**src/rtl/mpeg2_stream_parser_pkg.sv**
```systemverilog
// Shared constants for the MPEG-2 stream parser: start codes, prefix, parser states.
package mpeg2_stream_parser_pkg;

  localparam logic [7:0]  SC_SEQ_HDR   = 8'hB3;
  localparam logic [7:0]  SC_PICTURE   = 8'h00;
  localparam logic [7:0]  SC_SEQ_END   = 8'hB7;
  localparam logic [23:0] START_PREFIX = 24'h000001;

  localparam int unsigned BEAT_BYTES = 32;
  localparam int unsigned BEAT_W     = 257;
  localparam logic [4:0]  LAST_IDX   = 5'd31;

  typedef enum logic [2:0] {
    SCAN,
    CODE,
    HDR1,
    HDR2,
    HDR3
  } pstate_e;

  function automatic logic [7:0] beat_byte(input logic [255:0] d, input logic [4:0] k);
    return d[{k, 3'b000} +: 8];
  endfunction

endpackage

```
**src/rtl/mpeg2_stream_parser_if.sv**
```systemverilog
// Beat input and byte output handshake of the MPEG-2 stream parser.
interface mpeg2_stream_parser_if;
  logic         i_en;
  logic         i_last;
  logic [255:0] i_data;
  logic         i_bready;
  logic         o_bvalid;
  logic [7:0]   o_byte;
  logic         o_blast;

  modport master (output i_en, i_last, i_data, i_bready,
                  input  o_bvalid, o_byte, o_blast);
  modport slave  (input  i_en, i_last, i_data, i_bready,
                  output o_bvalid, o_byte, o_blast);
endinterface

```
**src/rtl/mpeg2_beat_fifo.sv**
```systemverilog
// Synchronous beat FIFO; exposes head and the entry behind it so the
// serializer can cross beat boundaries without a bubble.
module mpeg2_beat_fifo #(
  parameter int unsigned AW = 2,
  parameter int unsigned W  = 257
) (
  input  logic         clk_i,
  input  logic         rstn_i,
  input  logic         wr_en_i,
  input  logic [W-1:0] wr_data_i,
  input  logic         rd_en_i,
  output logic [W-1:0] rd_data_o,
  output logic [W-1:0] nx_data_o,
  output logic         full_o,
  output logic         empty_o,
  output logic         multi_o
);
  localparam int unsigned DEPTH = 1 << AW;

  logic [W-1:0]  mem_q [DEPTH];
  logic [AW:0]   wr_q, rd_q, cnt;
  logic [AW-1:0] rd_nx;
  logic          push, pop;

  assign cnt       = wr_q - rd_q;
  assign full_o    = cnt[AW];
  assign empty_o   = (cnt == '0);
  assign multi_o   = (cnt > (AW+1)'(1));
  assign push      = wr_en_i & ~full_o;
  assign pop       = rd_en_i & ~empty_o;
  assign rd_nx     = rd_q[AW-1:0] + AW'(1);
  assign rd_data_o = mem_q[rd_q[AW-1:0]];
  assign nx_data_o = mem_q[rd_nx];

  always_ff @(posedge clk_i or negedge rstn_i) begin
    if (!rstn_i) begin
      wr_q <= '0;
      rd_q <= '0;
    end else begin
      if (push) wr_q <= wr_q + (AW+1)'(1);
      if (pop)  rd_q <= rd_q + (AW+1)'(1);
    end
  end

  always_ff @(posedge clk_i) begin
    if (push) mem_q[wr_q[AW-1:0]] <= wr_data_i;
  end

endmodule

```
**src/rtl/mpeg2_stream_parser.sv**
```systemverilog
// Buffers 256-bit stream beats, serializes them to bytes and extracts
// sequence-header sizes, picture count and sequence-end events.
module mpeg2_stream_parser
  import mpeg2_stream_parser_pkg::*;
#(
  parameter int unsigned FIFO_AW = 2
) (
  input  logic                  clk,
  input  logic                  rstn,
  mpeg2_stream_parser_if.slave  strm,
  output logic [11:0]           o_xsize,
  output logic [11:0]           o_ysize,
  output logic                  o_size_valid,
  output logic [15:0]           o_pic_count,
  output logic                  o_seq_end,
  output logic                  o_overflow
);

  logic [BEAT_W-1:0] head, nxt, src;
  logic              full, empty, multi;

  logic       bvalid_q, bvalid_d;
  logic [7:0] byte_q, byte_d;
  logic       blast_q, blast_d;
  logic [4:0] idx_q, idx_d;
  logic       xfer, adv, load_ok;

  pstate_e     st_q;
  logic [1:0]  zc_q;
  logic [11:0] hx_q;
  logic [3:0]  hy_q;
  logic [11:0] xsize_q, ysize_q;
  logic        size_valid_q, seq_end_q, ovf_q;
  logic [15:0] pic_q;
  logic        prefix;

  assign xfer = bvalid_q & strm.i_bready;
  assign adv  = ~bvalid_q | strm.i_bready;

  mpeg2_beat_fifo #(
    .AW (FIFO_AW),
    .W  (BEAT_W)
  ) u_fifo (
    .clk_i     (clk),
    .rstn_i    (rstn),
    .wr_en_i   (strm.i_en),
    .wr_data_i ({strm.i_last, strm.i_data}),
    .rd_en_i   (xfer && (idx_q == LAST_IDX)),
    .rd_data_o (head),
    .nx_data_o (nxt),
    .full_o    (full),
    .empty_o   (empty),
    .multi_o   (multi)
  );

  // idx_q names the byte held in the output register; the head beat stays in
  // the FIFO until its byte 31 transfers, so byte 0 of the next beat comes
  // from the entry behind the head.
  always_comb begin
    bvalid_d = bvalid_q;
    byte_d   = byte_q;
    blast_d  = blast_q;
    idx_d    = idx_q;
    src      = head;
    load_ok  = 1'b0;
    if (adv) begin
      if (bvalid_q && idx_q != LAST_IDX) begin
        idx_d   = idx_q + 5'd1;
        load_ok = 1'b1;
      end else if (bvalid_q) begin
        idx_d   = '0;
        src     = nxt;
        load_ok = multi;
      end else begin
        idx_d   = '0;
        load_ok = ~empty;
      end
      bvalid_d = load_ok;
      byte_d   = load_ok ? beat_byte(src[255:0], idx_d) : '0;
      blast_d  = load_ok & src[256] & (idx_d == LAST_IDX);
    end
  end

  always_ff @(posedge clk or negedge rstn) begin
    if (!rstn) begin
      bvalid_q <= 1'b0;
      byte_q   <= '0;
      blast_q  <= 1'b0;
      idx_q    <= '0;
      ovf_q    <= 1'b0;
    end else begin
      bvalid_q <= bvalid_d;
      byte_q   <= byte_d;
      blast_q  <= blast_d;
      idx_q    <= idx_d;
      if (strm.i_en && full) ovf_q <= 1'b1;
    end
  end

  assign prefix = (zc_q == 2'd2) && (byte_q == START_PREFIX[7:0]);

  always_ff @(posedge clk or negedge rstn) begin
    if (!rstn) begin
      st_q         <= SCAN;
      zc_q         <= '0;
      hx_q         <= '0;
      hy_q         <= '0;
      xsize_q      <= '0;
      ysize_q      <= '0;
      size_valid_q <= 1'b0;
      seq_end_q    <= 1'b0;
      pic_q        <= '0;
    end else begin
      seq_end_q <= 1'b0;
      if (xfer) begin
        if (byte_q == START_PREFIX[23:16])
          zc_q <= (zc_q == 2'd2) ? 2'd2 : zc_q + 2'd1;
        else
          zc_q <= '0;
        case (st_q)
          SCAN: if (prefix) st_q <= CODE;
          CODE: begin
            st_q <= SCAN;
            if (byte_q == SC_SEQ_HDR) st_q <= HDR1;
            if (byte_q == SC_PICTURE) pic_q <= pic_q + 16'd1;
            if (byte_q == SC_SEQ_END) seq_end_q <= 1'b1;
          end
          HDR1: begin
            if (prefix) st_q <= CODE;
            else begin
              hx_q[11:4] <= byte_q;
              st_q       <= HDR2;
            end
          end
          HDR2: begin
            if (prefix) st_q <= CODE;
            else begin
              hx_q[3:0] <= byte_q[7:4];
              hy_q      <= byte_q[3:0];
              st_q      <= HDR3;
            end
          end
          HDR3: begin
            if (prefix) st_q <= CODE;
            else begin
              xsize_q      <= hx_q;
              ysize_q      <= {hy_q, byte_q};
              size_valid_q <= 1'b1;
              st_q         <= SCAN;
            end
          end
          default: st_q <= SCAN;
        endcase
        // The last byte of a sequence still counts, but nothing carries past it.
        if (blast_q) begin
          st_q <= SCAN;
          zc_q <= '0;
        end
      end
    end
  end

  assign strm.o_bvalid = bvalid_q;
  assign strm.o_byte   = byte_q;
  assign strm.o_blast  = blast_q;
  assign o_xsize       = xsize_q;
  assign o_ysize       = ysize_q;
  assign o_size_valid  = size_valid_q;
  assign o_pic_count   = pic_q;
  assign o_seq_end     = seq_end_q;
  assign o_overflow    = ovf_q;

endmodule

```
**src/flat_wrapper.sv**
```systemverilog
// flat-port wrapper written by rule: the top's interface ports become plain ports
module mpeg2_stream_parser_flat import mpeg2_stream_parser_pkg::*;
#(
  parameter int unsigned FIFO_AW = 2
)
  (clk, rstn, o_xsize, o_ysize, o_size_valid, o_pic_count, o_seq_end, o_overflow, strm_i_en, strm_i_last, strm_i_data, strm_i_bready, strm_o_bvalid, strm_o_byte, strm_o_blast);
  mpeg2_stream_parser_if strm_i ();
  input  logic clk;
  input  logic rstn;
  output logic [11:0] o_xsize;
  output logic [11:0] o_ysize;
  output logic o_size_valid;
  output logic [15:0] o_pic_count;
  output logic o_seq_end;
  output logic o_overflow;
  input wire logic [$bits(strm_i.i_en)-1:0] strm_i_en;
  input wire logic [$bits(strm_i.i_last)-1:0] strm_i_last;
  input wire logic [$bits(strm_i.i_data)-1:0] strm_i_data;
  input wire logic [$bits(strm_i.i_bready)-1:0] strm_i_bready;
  output wire logic [$bits(strm_i.o_bvalid)-1:0] strm_o_bvalid;
  output wire logic [$bits(strm_i.o_byte)-1:0] strm_o_byte;
  output wire logic [$bits(strm_i.o_blast)-1:0] strm_o_blast;
  assign strm_i.i_en = strm_i_en;
  assign strm_i.i_last = strm_i_last;
  assign strm_i.i_data = strm_i_data;
  assign strm_i.i_bready = strm_i_bready;
  assign strm_o_bvalid = strm_i.o_bvalid;
  assign strm_o_byte = strm_i.o_byte;
  assign strm_o_blast = strm_i.o_blast;
  mpeg2_stream_parser #(.FIFO_AW(FIFO_AW)) u_core (.clk(clk), .rstn(rstn), .strm(strm_i), .o_xsize(o_xsize), .o_ysize(o_ysize), .o_size_valid(o_size_valid), .o_pic_count(o_pic_count), .o_seq_end(o_seq_end), .o_overflow(o_overflow));
endmodule
```
**config.mk**
```make
export PLATFORM = ihp-sg13g2
export DESIGN_NAME = mpeg2_stream_parser_flat
export DESIGN_NICKNAME = d
export VERILOG_FILES = /design/src/rtl/mpeg2_stream_parser_pkg.sv /design/src/rtl/mpeg2_stream_parser_if.sv /design/src/rtl/mpeg2_beat_fifo.sv /design/src/rtl/mpeg2_stream_parser.sv /design/src/flat_wrapper.sv
export SDC_FILE = /design/constraint.sdc
export NUM_CORES = 1
export LEC_CHECK = 0
export ABC_AREA = 1
export BUFFER_PORTS_ARGS = -buffer_cell sg13g2_buf_2
export CAP_MARGIN = 20
export CORE_ASPECT_RATIO = 0.6
export CORE_UTILIZATION = 35
export CTS_BUF_LIST = sg13g2_buf_4 sg13g2_buf_8
export DETAILED_ROUTE_END_ITERATION = 10
export PLACE_DENSITY_LB_ADDON = 0.25
export SLEW_MARGIN = 40
export SYNTH_ARGS = -nofsm -noshare
export SYNTH_HDL_FRONTEND = slang
export SYNTH_SLANG_ARGS = --single-unit
```
**constraint.sdc**
```tcl
create_clock -name clk -period 3.4 [get_ports clk]
set_input_delay 0.34 -clock clk [delete_from_list [all_inputs] [get_ports clk]]
set_output_delay 0.34 -clock clk [all_outputs]
set_load 0.01 [all_outputs]
```
==> metrics.md, run 1 <==
| Metric | Value |
|---|---|
| Outcome | finished with violations |
| Die width | 736.3 um |
| Setup Buffers After CTS | 0 |
| Syn Inst Count | 6513 |
| Pins over their fanout limit | 1 |
| Worst setup EP type | flip-flop |
| Clock slew seen by the registers of the worst setup and hold paths | 40 ps |
| Total wire length | 255400 um |
| Post-synth top area share | 0.5280 |
| Failing checks | max-fanout violations |
| Well Taps | 0 |
| Number of max-cap violations | 0 |
| Proportion of synthesized area in mux cells | 0.002811 |
| Pwr dens | 411.8 mW/mm2 |
| Vias per cell | 5.550 |
| Global-route wire length before repair | 371600 um |
| TritonCTS clock tree | built |
| CTS root buffer | buf_8 |
| Post-synthesis compound-gate area fraction | 0.1289 |
| Dpl hpwl | 205200 um |
| Residual DRC | 0 |
| WL per Instance | 30.44 um |
| Final Util | 0.3976 |
| NumNets Final | 8637 |
| Worst path slowest cell | nand3_1 |
| Crit path DAT | 3320 ps |
| Post-CTS sizing | 0 |
| Crit share post-route | 0.8687 |
| Rows | 110 |
| Slew @ Worst Pin | 575.2 ps |
| Die ar. | 0.3355 mm2 |
| Routed vias | 46560 |
| Non-filler instance count after layout | 8390 |
| Number of synthesized register bits | 1113 |
| VDD IR-drop max | 28.34 mV |
| Leakage | 11430 nW |
| Level count of the clock H-tree | 5 |
| Register area share after synthesis | 0.5280 |
| HP Class | primary input to flip-flop |
| Ports | 314 |
| Critical Path RT | 3770 ps |
| CP cell instances | buf_1, buf_1, nor2_1, buf_8, buf_2, buf_2, buf_2, buf_1, buf_1, nand2_1, o21ai_1, nor2_1, nand2_1, nand2_1, nor2_1, nor2_1, nand2_1, nand2_1, nand3_1, nand3_1, nand2_1 |
| Most common cell in the netlist | nand2_1 |
| CP peak stage delay | 310 ps |
| CP max FO | 8 |
| Layout cell share with drive strength beyond 1 | 0.07509 |
| Crit path max-delay family | simple AND/OR/NAND/NOR gates |
| GR Overflow Total | 0 |
| # diodes | 0 |
| Routed Antenna Nets | 0 |
| CTS Sinks | 1113 |
| CP most frequent cell | nand2_1 |
| Largest net degree at the start of global routing | 17 |
| Initial antenna violation count | 1 |
| Pre-CTS setup slack | 498.0 ps |
| CTS Buffer Depth | 4 |
| Final Critical Period | 2954 ps |
| Fmax achieved | 338.6 MHz |
| Most common flop cell mapped by yosys | dfrbpq_1 |
| Area Growth Syn to Fin | 12.20% |
| Yosys synthesis warning count | 1 |
| Area of the mapped netlist | 0.1033 mm2 |
| Vias in the first global route | 49180 |
| Placer Congestion | 0.4895 |
| Top post-synthesis cells by count | nand2_1, dfrbpq_1, o21ai_1, nor2_1, inv_1 |
| Final Max Tran Viols | 0 |
| Simple-gate area share of the yosys netlist | 0.2212 |
| Drt initial violations | 1918 |
| Setup crit start kind | flip-flop |
| Port bufs | 313 |
| Initial Util | 0.3544 |
| DRT Pass-1 Iters | 5 |
| Synth area leaders | dfrbpq_1, nand2_1, o21ai_1 |
| WS Path Type | flip-flop to flip-flop |
| Skew-Pair Late Insertion Delay | 500 ps |
| Final hold violations | 0 |
| Final WS setup | 446.3 ps |
| Setup TNS | 0 ps |
| XOR/XNOR Fraction of Synth Area | 0.003936 |
| Slew margin rel. | 0.7706 |
| Die height | 455.8 um |
| Overall Global Routing Usage | 0.09577 |
| Area leader, netlist | dfrbpq_1 |
| Placed Instances | 8098 |
| Count of cell types in the netlist | 32 |
| Worst path bufs/invs | 8 |
| Final Setup Violations | 0 |
| Core footprint | 0.2914 mm2 |
| Setup repair after global routing missed its margin | no |
| Layout Skew | 21.96 ps |
| Final Total Pwr | 47.71 mW |
| Avg Synthesized Cell Area | 15.86 um2 |
| Largest family of logic cells by synthesized area | simple AND/OR/NAND/NOR gates |
| CTS Hold Bufs | 83 |
| Number of CTS-inserted buffers | 189 |
| Flop2flop setup slack | 450 ps |
[worst register-to-register path: stages (launching register included)]
cell	delay, ps
dfrbpq_1	260
buf_1	150
buf_1	220
nor2_1	110
buf_8	120
buf_2	140
buf_2	160
buf_2	140
buf_1	140
buf_1	190
nand2_1	70
o21ai_1	50
nor2_1	200
nand2_1	90
nand2_1	60
nor2_1	50
nor2_1	60
nand2_1	60
nand2_1	100
nand3_1	310
nand3_1	110
nand2_1	50
[flip-flops by register name, summed over array words and instances (netlist names)]
name and count:
u_core.strm.o_byte 8, u_core.o_pic_count 16, u_core.o_xsize 12, u_core.zc_q 2, u_core.strm.o_bvalid 1, u_core.hx_q 12
u_core.u_fifo.rd_q 3, u_core.idx_q 5, u_core.o_size_valid 1, u_core.o_ysize 12, u_core.o_seq_end 1, u_core.u_fifo.wr_q 3
u_core.hy_q 4, u_core.strm.o_blast 1, u_core.o_overflow 1, u_core.st_q 3, u_core.u_fifo.mem_q 1028
[placed cells by master (no fill, tap or decap), types with 87 or more instances in the layout]
| master | instances |
|---|---|
| inv_1 | 426 |
| buf_1 | 630 |
| nor2_1 | 485 |
| buf_2 | 377 |
| tiehi | 1028 |
| nand2_1 | 2005 |
| a21oi_1 | 349 |
| o21ai_1 | 960 |
| dfrbpq_1 | 1113 |
| a22oi_1 | 130 |
| nor2b_1 | 149 |
| dlygate4sd3_1 | 87 |
| buf_8 | 211 |
| nand3_1 | 279 |
[report_power, final]
part	internal, mW	switching, mW	total, mW
sequential	25.6	2.12	27.7
clock	4.39	3.60	8.00
combinational	4.29	7.70	12.0
total	34.3	13.4	47.7
[path summary, 6_finish.rpt]
check / end / start / depth (start not counted)
max: u_core.strm.o_byte[6] / u_core.u_fifo.rd_q[1] / 21
min: u_core.u_fifo.mem_q[3][69] / strm_i_data[69] / 3
max reg2reg: u_core.strm.o_byte[6] / u_core.u_fifo.rd_q[1] / 21
min reg2reg: u_core.o_overflow / u_core.o_overflow / 1
max in group asynchronous: u_core.strm.o_byte[6] / rstn / 5
min in group asynchronous: u_core.o_size_valid / rstn / 2
[final cells by class]
class	instances	area, um2
Clock buffer	202	4765
Clock inverter	3	18.14
Fill cell	18590	175500
Inverter	434	2384
Multi-Input combinational cell	4491	36850
Sequential cell	1113	54520
Tie cell	1028	7461
Timing Repair Buffer	1119	9858
[layer usage]
layer	wire, um	GRT usage
Metal2	114900	0.1906
Metal3	137000	0.1903
Metal4	3437	0.0005606
Metal5	48	0
[through the flow]
stage          hold WS (ps)  instance area (um2)
2_1_floorplan         263.7               110700
3_3_place_gp          269.6               109700
3_5_place_dp          276.4               109700
4_1_cts              0.7995               115800
5_1_grt              0.8797               115900
6_report              92.89               115900
[logic make-up (layout without fill, tap and decap cells)]
| logic type | count (synthesis) | in the layout |
|---|---|---|
| muxes | 16 | 16 |
| other | 1 | 1028 |
| DFF | 1113 | 1113 |
| and+or+nand+nor | 3006 | 3006 |
| buffers and inverters | 908 | 1758 |
| AOI/OAI and AO/OA | 1441 | 1441 |
| xor gates and xnor gates | 28 | 28 |
(Power assumes the default switching activity.)
==> inputs of run 2 (changes only) <==
PLACE_DENSITY_LB_ADDON = default   (was 0.25)
TNS_END_PERCENT = 5   (was default)
==> run 2 against run 1 <==
Effect of this change: design area increased by 0.34%; fmax increased by 0.69%; register-to-register slack improved by 20 ps; largest cell class unchanged; non-clock buffer count increased by 36; cell count increased by 0.43%; clock power decreased by 0.5%; critical path depth decreased by 4; first-iteration DRC count increased by 32%; largest power group unchanged; combinational power about the same; the flow still finishes with violations (max-fanout violations); global-route usage about the same; sequential power about the same; critical endpoint is now u_core.strm.o_byte[3].
==> metrics.md, run 2 (synthesized netlist as in run 1, its figures left out) <==
| Metric | Value |
|---|---|
| Outcome | finished with violations |
| Failing checks | max-fanout violations |
| GR Overflow Total | 0 |
| Die height | 455.8 um |
| Routed Antenna Nets | 0 |
| WS Path Type | flip-flop to flip-flop |
| Crit path DAT | 3300 ps |
| Clock slew seen by the registers of the worst setup and hold paths | 40 ps |
| Initial Util | 0.3544 |
| Slew margin rel. | 0.6579 |
| Ports | 314 |
| Level count of the clock H-tree | 5 |
| Final Max Tran Viols | 0 |
| Pwr dens | 411.8 mW/mm2 |
| Slew @ Worst Pin | 857.7 ps |
| Critical Path RT | 3770 ps |
| Overall Global Routing Usage | 0.09570 |
| Routed length on Metal4 | 7364 um |
| CTS root buffer | buf_8 |
| Origin of the worst min-delay path | strm_i_data[69] |
| NumNets Final | 8673 |
| Setup TNS | 0 ps |
| Worst setup EP type | flip-flop |
| Leakage | 11430 nW |
| Port bufs | 313 |
| Largest net degree at the start of global routing | 17 |
| Layout Skew | 27.14 ps |
| Placer Congestion | 0.5013 |
| Most frequent cells in the layout | nand2_1, dfrbpq_1, tiehi |
| Well Taps | 0 |
| Top sig layer | Metal5 |
| Setup repair after global routing missed its margin | no |
| Skew-Pair Late Insertion Delay | 500 ps |
| DRT Pass-1 Iters | 5 |
| Critical path launch point | u_core.u_fifo.rd_q[0] |
| Most common library cell in the layout ignoring fill and taps | nand2_1 |
| Metal2 WL | 114200 um |
| TritonCTS clock tree | built |
| Total wire length | 255800 um |
| Number of CTS-inserted buffers | 189 |
| Reg2reg start | u_core.u_fifo.rd_q[0] |
| Initial antenna violation count | 2 |
| Drt initial violations | 2530 |
| CTS Sinks | 1113 |
| WL per Instance | 30.35 um |
| Area Growth Syn to Fin | 12.58% |
| Residual DRC | 0 |
| Rows | 110 |
| Final Setup Violations | 0 |
| Routed vias | 47550 |
| Setup crit start kind | flip-flop |
| Vias in the first global route | 49430 |
| Layout cell share with drive strength beyond 1 | 0.07643 |
| Fmax achieved | 340.9 MHz |
| VDD IR-drop max | 28.82 mV |
| Core footprint | 0.2914 mm2 |
| Dpl hpwl | 207200 um |
| Global-route wire length before repair | 374000 um |
| Crit share post-route | 0.8628 |
| Die ar. | 0.3355 mm2 |
| Metal3 wire len | 133700 um |
| Setup Buffers After CTS | 0 |
| Die width | 736.3 um |
| Final Critical Period | 2933 ps |
| # diodes | 0 |
| CTS Buffer Depth | 4 |
| Pins over their fanout limit | 1 |
| Vias per cell | 5.643 |
| Final hold violations | 0 |
| Number of max-cap violations | 0 |
| HP Class | primary input to flip-flop |
| Final Total Pwr | 47.87 mW |
| CP max FO | 8 |
| Max reg flops | 1028 |
run 2: cell types whose count changed in the layout (fill, tap and decap cells not counted), sizes merged:
cell,previous run,this run
buf,1234,1261
dlygate4sd3,87,96
run 2: critical path: stages (launching register included):
cell      delay [ps]
dfrbpq_1         230
buf_1            230
nor2_1           550
buf_4            310
buf_2            160
buf_1            240
nand2_1           90
nand2_1           50
nor2_1            50
nand2_1           40
nand2_1           50
nand2_1           40
nand3_1          200
nand2_1           80
nand2_1          140
nand3_1          170
nand3_1          120
nand2_1           40
run 2: area by class of cell:
cell class                 instances  area (um2)
fill                           18460      175100
sequential                      1113       54520
tie                             1028        7461
timing repair buffer            1155       10250
clock inverter                     3       18.14
multi-input combinational       4491       36850
clock buffer                     202        4765
inverter                         434        2384
run 2: layer usage:
metal	up-vias	global-route usage
Metal4	41	0.002181
Metal3	968	0.1850
Metal2	21860	0.1953
Metal5	-	0
Metal1	24680	-
run 2: metrics by stage:
step | hold slack, ps | instances | instance area (um2) | setup slack [ps] | util
finish | 95.02 | 8426 | 116300 | 466.5 | 0.3990
global route | 1.032 | 8426 | 116300 | 151.7 | 0.3990
CTS | 0.09120 | 8423 | 116200 | 398.6 | 0.3988
detailed placement | 278.2 | 8125 | 109900 | 379.0 | 0.3772
global placement | 272.2 | 8122 | 109900 | 337.6 | 0.3771
floorplan | 263.7 | 7540 | 110700 | 1925 | -
run 2: report_power, final:
group          internal (mW)  total, mW  switching [mW]
Combinational           4.33       12.1            7.75
Clock                   4.39       7.96            3.56
Sequential              25.6       27.8            2.22
run 2: worst paths after layout:
check                                              to  slack (ps)  cells after the start
min in group asynchronous         u_core.o_size_valid         420                      2
setup / recovery                u_core.strm.o_byte[3]         470                     17
hold / removal             u_core.u_fifo.mem_q[3][69]         100                      3
hold reg to reg                     u_core.o_overflow         290                      1
max in group asynchronous       u_core.strm.o_byte[4]        1970                      6
setup reg to reg                u_core.strm.o_byte[3]         470                     17
run 2: timing repair:
item,4_1_cts,5_1_grt
hold endpoints to repair,198,3
endpoints found under the setup margin,0,0
hold buffers,93,3
resized for setup,0,0
==> inputs of run 3 (changes only) <==
CORE_UTILIZATION = 45   (was 35)
RECOVER_POWER = 50   (was default)
SKIP_CTS_REPAIR_TIMING = 1   (was default)
==> run 3 against run 2 <==
Effect of this change: the flow still finishes with violations (max-fanout violations); critical path type unchanged; combinational power down 3%; largest cell class unchanged; cell count down 0.42%; hold slack worse by 21 ps; wire length down 5.9%; clock skew down 4.5 ps; critical endpoint is now u_core.u_fifo.mem_q[3][180].
==> metrics.md, run 3 (synthesized netlist as in run 1, its figures left out) <==
| Metric | Value |
|---|---|
| CP max FO | 8 |
| Leakage | 7409 nW |
| Slew margin rel. | 0.6563 |
| Final hold violations | 0 |
| Non-filler instance count after layout | 8391 |
| Final Total Pwr | 47.32 mW |
| Final Max Tran Viols | 0 |
| Hold path endpoint | u_core.u_fifo.mem_q[3][65] |
| Fill cell count | 13410 |
| Setup crit start kind | flip-flop |
| Port bufs | 313 |
| Reg2reg end | u_core.u_fifo.mem_q[3][180] |
| Total wire length | 240600 um |
| Dpl hpwl | 192400 um |
| Clock slew seen by the registers of the worst setup and hold paths | 40 ps |
| Skew-Pair Late Insertion Delay | 490 ps |
| Setup repair after global routing missed its margin | no |
| Setup TNS | 0 ps |
| Worst setup EP type | flip-flop |
| Area Growth Syn to Fin | 12.00% |
| Vias in the first global route | 48780 |
| CTS Buffer Depth | 4 |
| Final Critical Period | 3067 ps |
| Core footprint | 0.2265 mm2 |
| WS Path Type | flip-flop to flip-flop |
| Placer Congestion | 0.5022 |
| Reg2reg start | u_core.u_fifo.rd_q[0] |
| CP peak stage delay | 700 ps |
| Vias per cell | 5.571 |
| Final Setup Violations | 0 |
| CP cell instances | buf_2, buf_1, nand2_1, a21oi_2, xnor2_1, nand2_1, nor3_2, buf_8, buf_2, buf_1, buf_1, nor2_1, a21oi_1 |
| Pwr dens | 409.1 mW/mm2 |
| TritonCTS clock tree | built |
| Overall Global Routing Usage | 0.1142 |
| Initial antenna violation count | 0 |
| Flop2flop setup slack | 330 ps |
| Layout Skew | 22.68 ps |
| Reg2Reg Depth | 13 |
| Most common library cell in the layout ignoring fill and taps | nand2_1 |
| Worst Hold Depth | 3 |
| Ports | 314 |
| Crit share post-route | 0.9019 |
| Slew @ Worst Pin | 861.7 ps |
| Hold WS | 73.76 ps |
| Routed vias | 46740 |
| Level count of the clock H-tree | 5 |
| Critical Path RT | 3750 ps |
| DRT Pass-1 Iters | 7 |
| Placed Instances | 8096 |
| Fmax achieved | 326.1 MHz |
| GR Overflow Total | 0 |
| Number of CTS-inserted buffers | 189 |
| CTS root buffer | buf_8 |
| Outcome | finished with violations |
| Die width | 653.4 um |
| Die ar. | 0.2653 mm2 |
| Largest net degree at the start of global routing | 17 |
| Max reg flops | 1028 |
| Global-route wire length before repair | 355300 um |
| WL per Instance | 28.68 um |
| Origin of the worst min-delay path | strm_i_data[65] |
| Crit path DAT | 3420 ps |
| Drt initial violations | 2199 |
| VDD IR-drop max | 14.00 mV |
| Well Taps | 0 |
| # diodes | 0 |
| Worst path slowest cell | nor3_2 |
| Pins over their fanout limit | 1 |
| Initial Util | 0.4559 |
| Number of max-cap violations | 0 |
| Failing checks | max-fanout violations |
| CP most frequent cell | buf_1 |
| Routed Antenna Nets | 0 |
| Die height | 406.1 um |
| HP Class | primary input to flip-flop |
| Layout cell share with drive strength beyond 1 | 0.06412 |
| Most frequent cells in the layout | nand2_1, dfrbpq_1, tiehi |
| Rows | 97 |
| NumNets Final | 8639 |
| Residual DRC | 0 |
| CTS Sinks | 1113 |
==> run 3: changes by cell type in the layout (fill, tap and decap cells not counted) <==
| cell | delta |
|---|---|
| nor3_2 | -2 |
| nor3_1 | +2 |
| nor2_1 | +3 |
| dlygate4sd3_1 | -5 |
| buf_2 | -87 |
| nand2_1 | +2 |
| nand2_2 | -2 |
| buf_4 | -10 |
| buf_1 | +70 |
| nor2_2 | -3 |
| inv_1 | -1 |
| buf_8 | -2 |
==> run 3: worst max path at each step <==
stage	from	to	slack, ps	cells after the start
2_1_floorplan	strm_i_bready	u_core.o_pic_count[14]	1930	11
3_5_place_dp	u_core.u_fifo.rd_q[0]	u_core.u_fifo.mem_q[3][180]	420	13
3_3_place_gp	u_core.u_fifo.rd_q[0]	u_core.u_fifo.mem_q[3][180]	470	13
5_1_grt	u_core.u_fifo.rd_q[0]	u_core.u_fifo.mem_q[3][176]	160	13
6_report	u_core.u_fifo.rd_q[0]	u_core.u_fifo.mem_q[3][180]	330	13
4_1_cts	u_core.u_fifo.rd_q[0]	u_core.u_fifo.mem_q[3][180]	400	13
==> run 3: power by group <==
part | internal, mW | switching (mW)
registers | 25.6 | 2.04
logic | 4.23 | 7.51
clock network | 4.39 | 3.55
total | 34.2 | 13.1
==> run 3: critical path: cells and delay by family (launching register included) <==
kind | cells | cell delay (ps)
buffers and inverters | 6 | 1240
AND/OR/NAND/NOR | 4 | 1100
flip-flops | 1 | 250
AO/OA/AOI/OAI | 2 | 170
XOR/XNOR | 1 | 170
==> run 3: final cells by class <==
class / count / area (um2) / share of cell area
Clock buffer: 202 / 4765 / 0.04119
Clock inverter: 2 / 14.52 / 0.0001255
Inverter: 434 / 2382 / 0.02060
Multi-Input combinational cell: 4491 / 36820 / 0.3184
Sequential cell: 1113 / 54520 / 0.4714
Tie cell: 1028 / 7461 / 0.06450
Timing Repair Buffer: 1121 / 9694 / 0.08382
==> run 3: layer usage <==
| layer | vias to the layer above | GRT usage | wire length, um |
|---|---|---|---|
| Metal5 | - | 0.0004452 | 283 |
| Metal4 | 18 | 0.001894 | 5318 |
| Metal3 | 781 | 0.2174 | 124000 |
| Metal2 | 21350 | 0.2373 | 111000 |
| Metal1 | 24600 | - | - |
==> run 3: metrics by stage <==
step | area [um2] | utilization | worst slack (ps)
2_1_floorplan | 110700 | - | 1925
3_3_place_gp | 109600 | 0.4838 | 470.8
3_5_place_dp | 109600 | 0.4838 | 422.9
4_1_cts | 114400 | 0.5049 | 401.5
5_1_grt | 115700 | 0.5106 | 156.8
6_report | 115700 | 0.5106 | 333.4
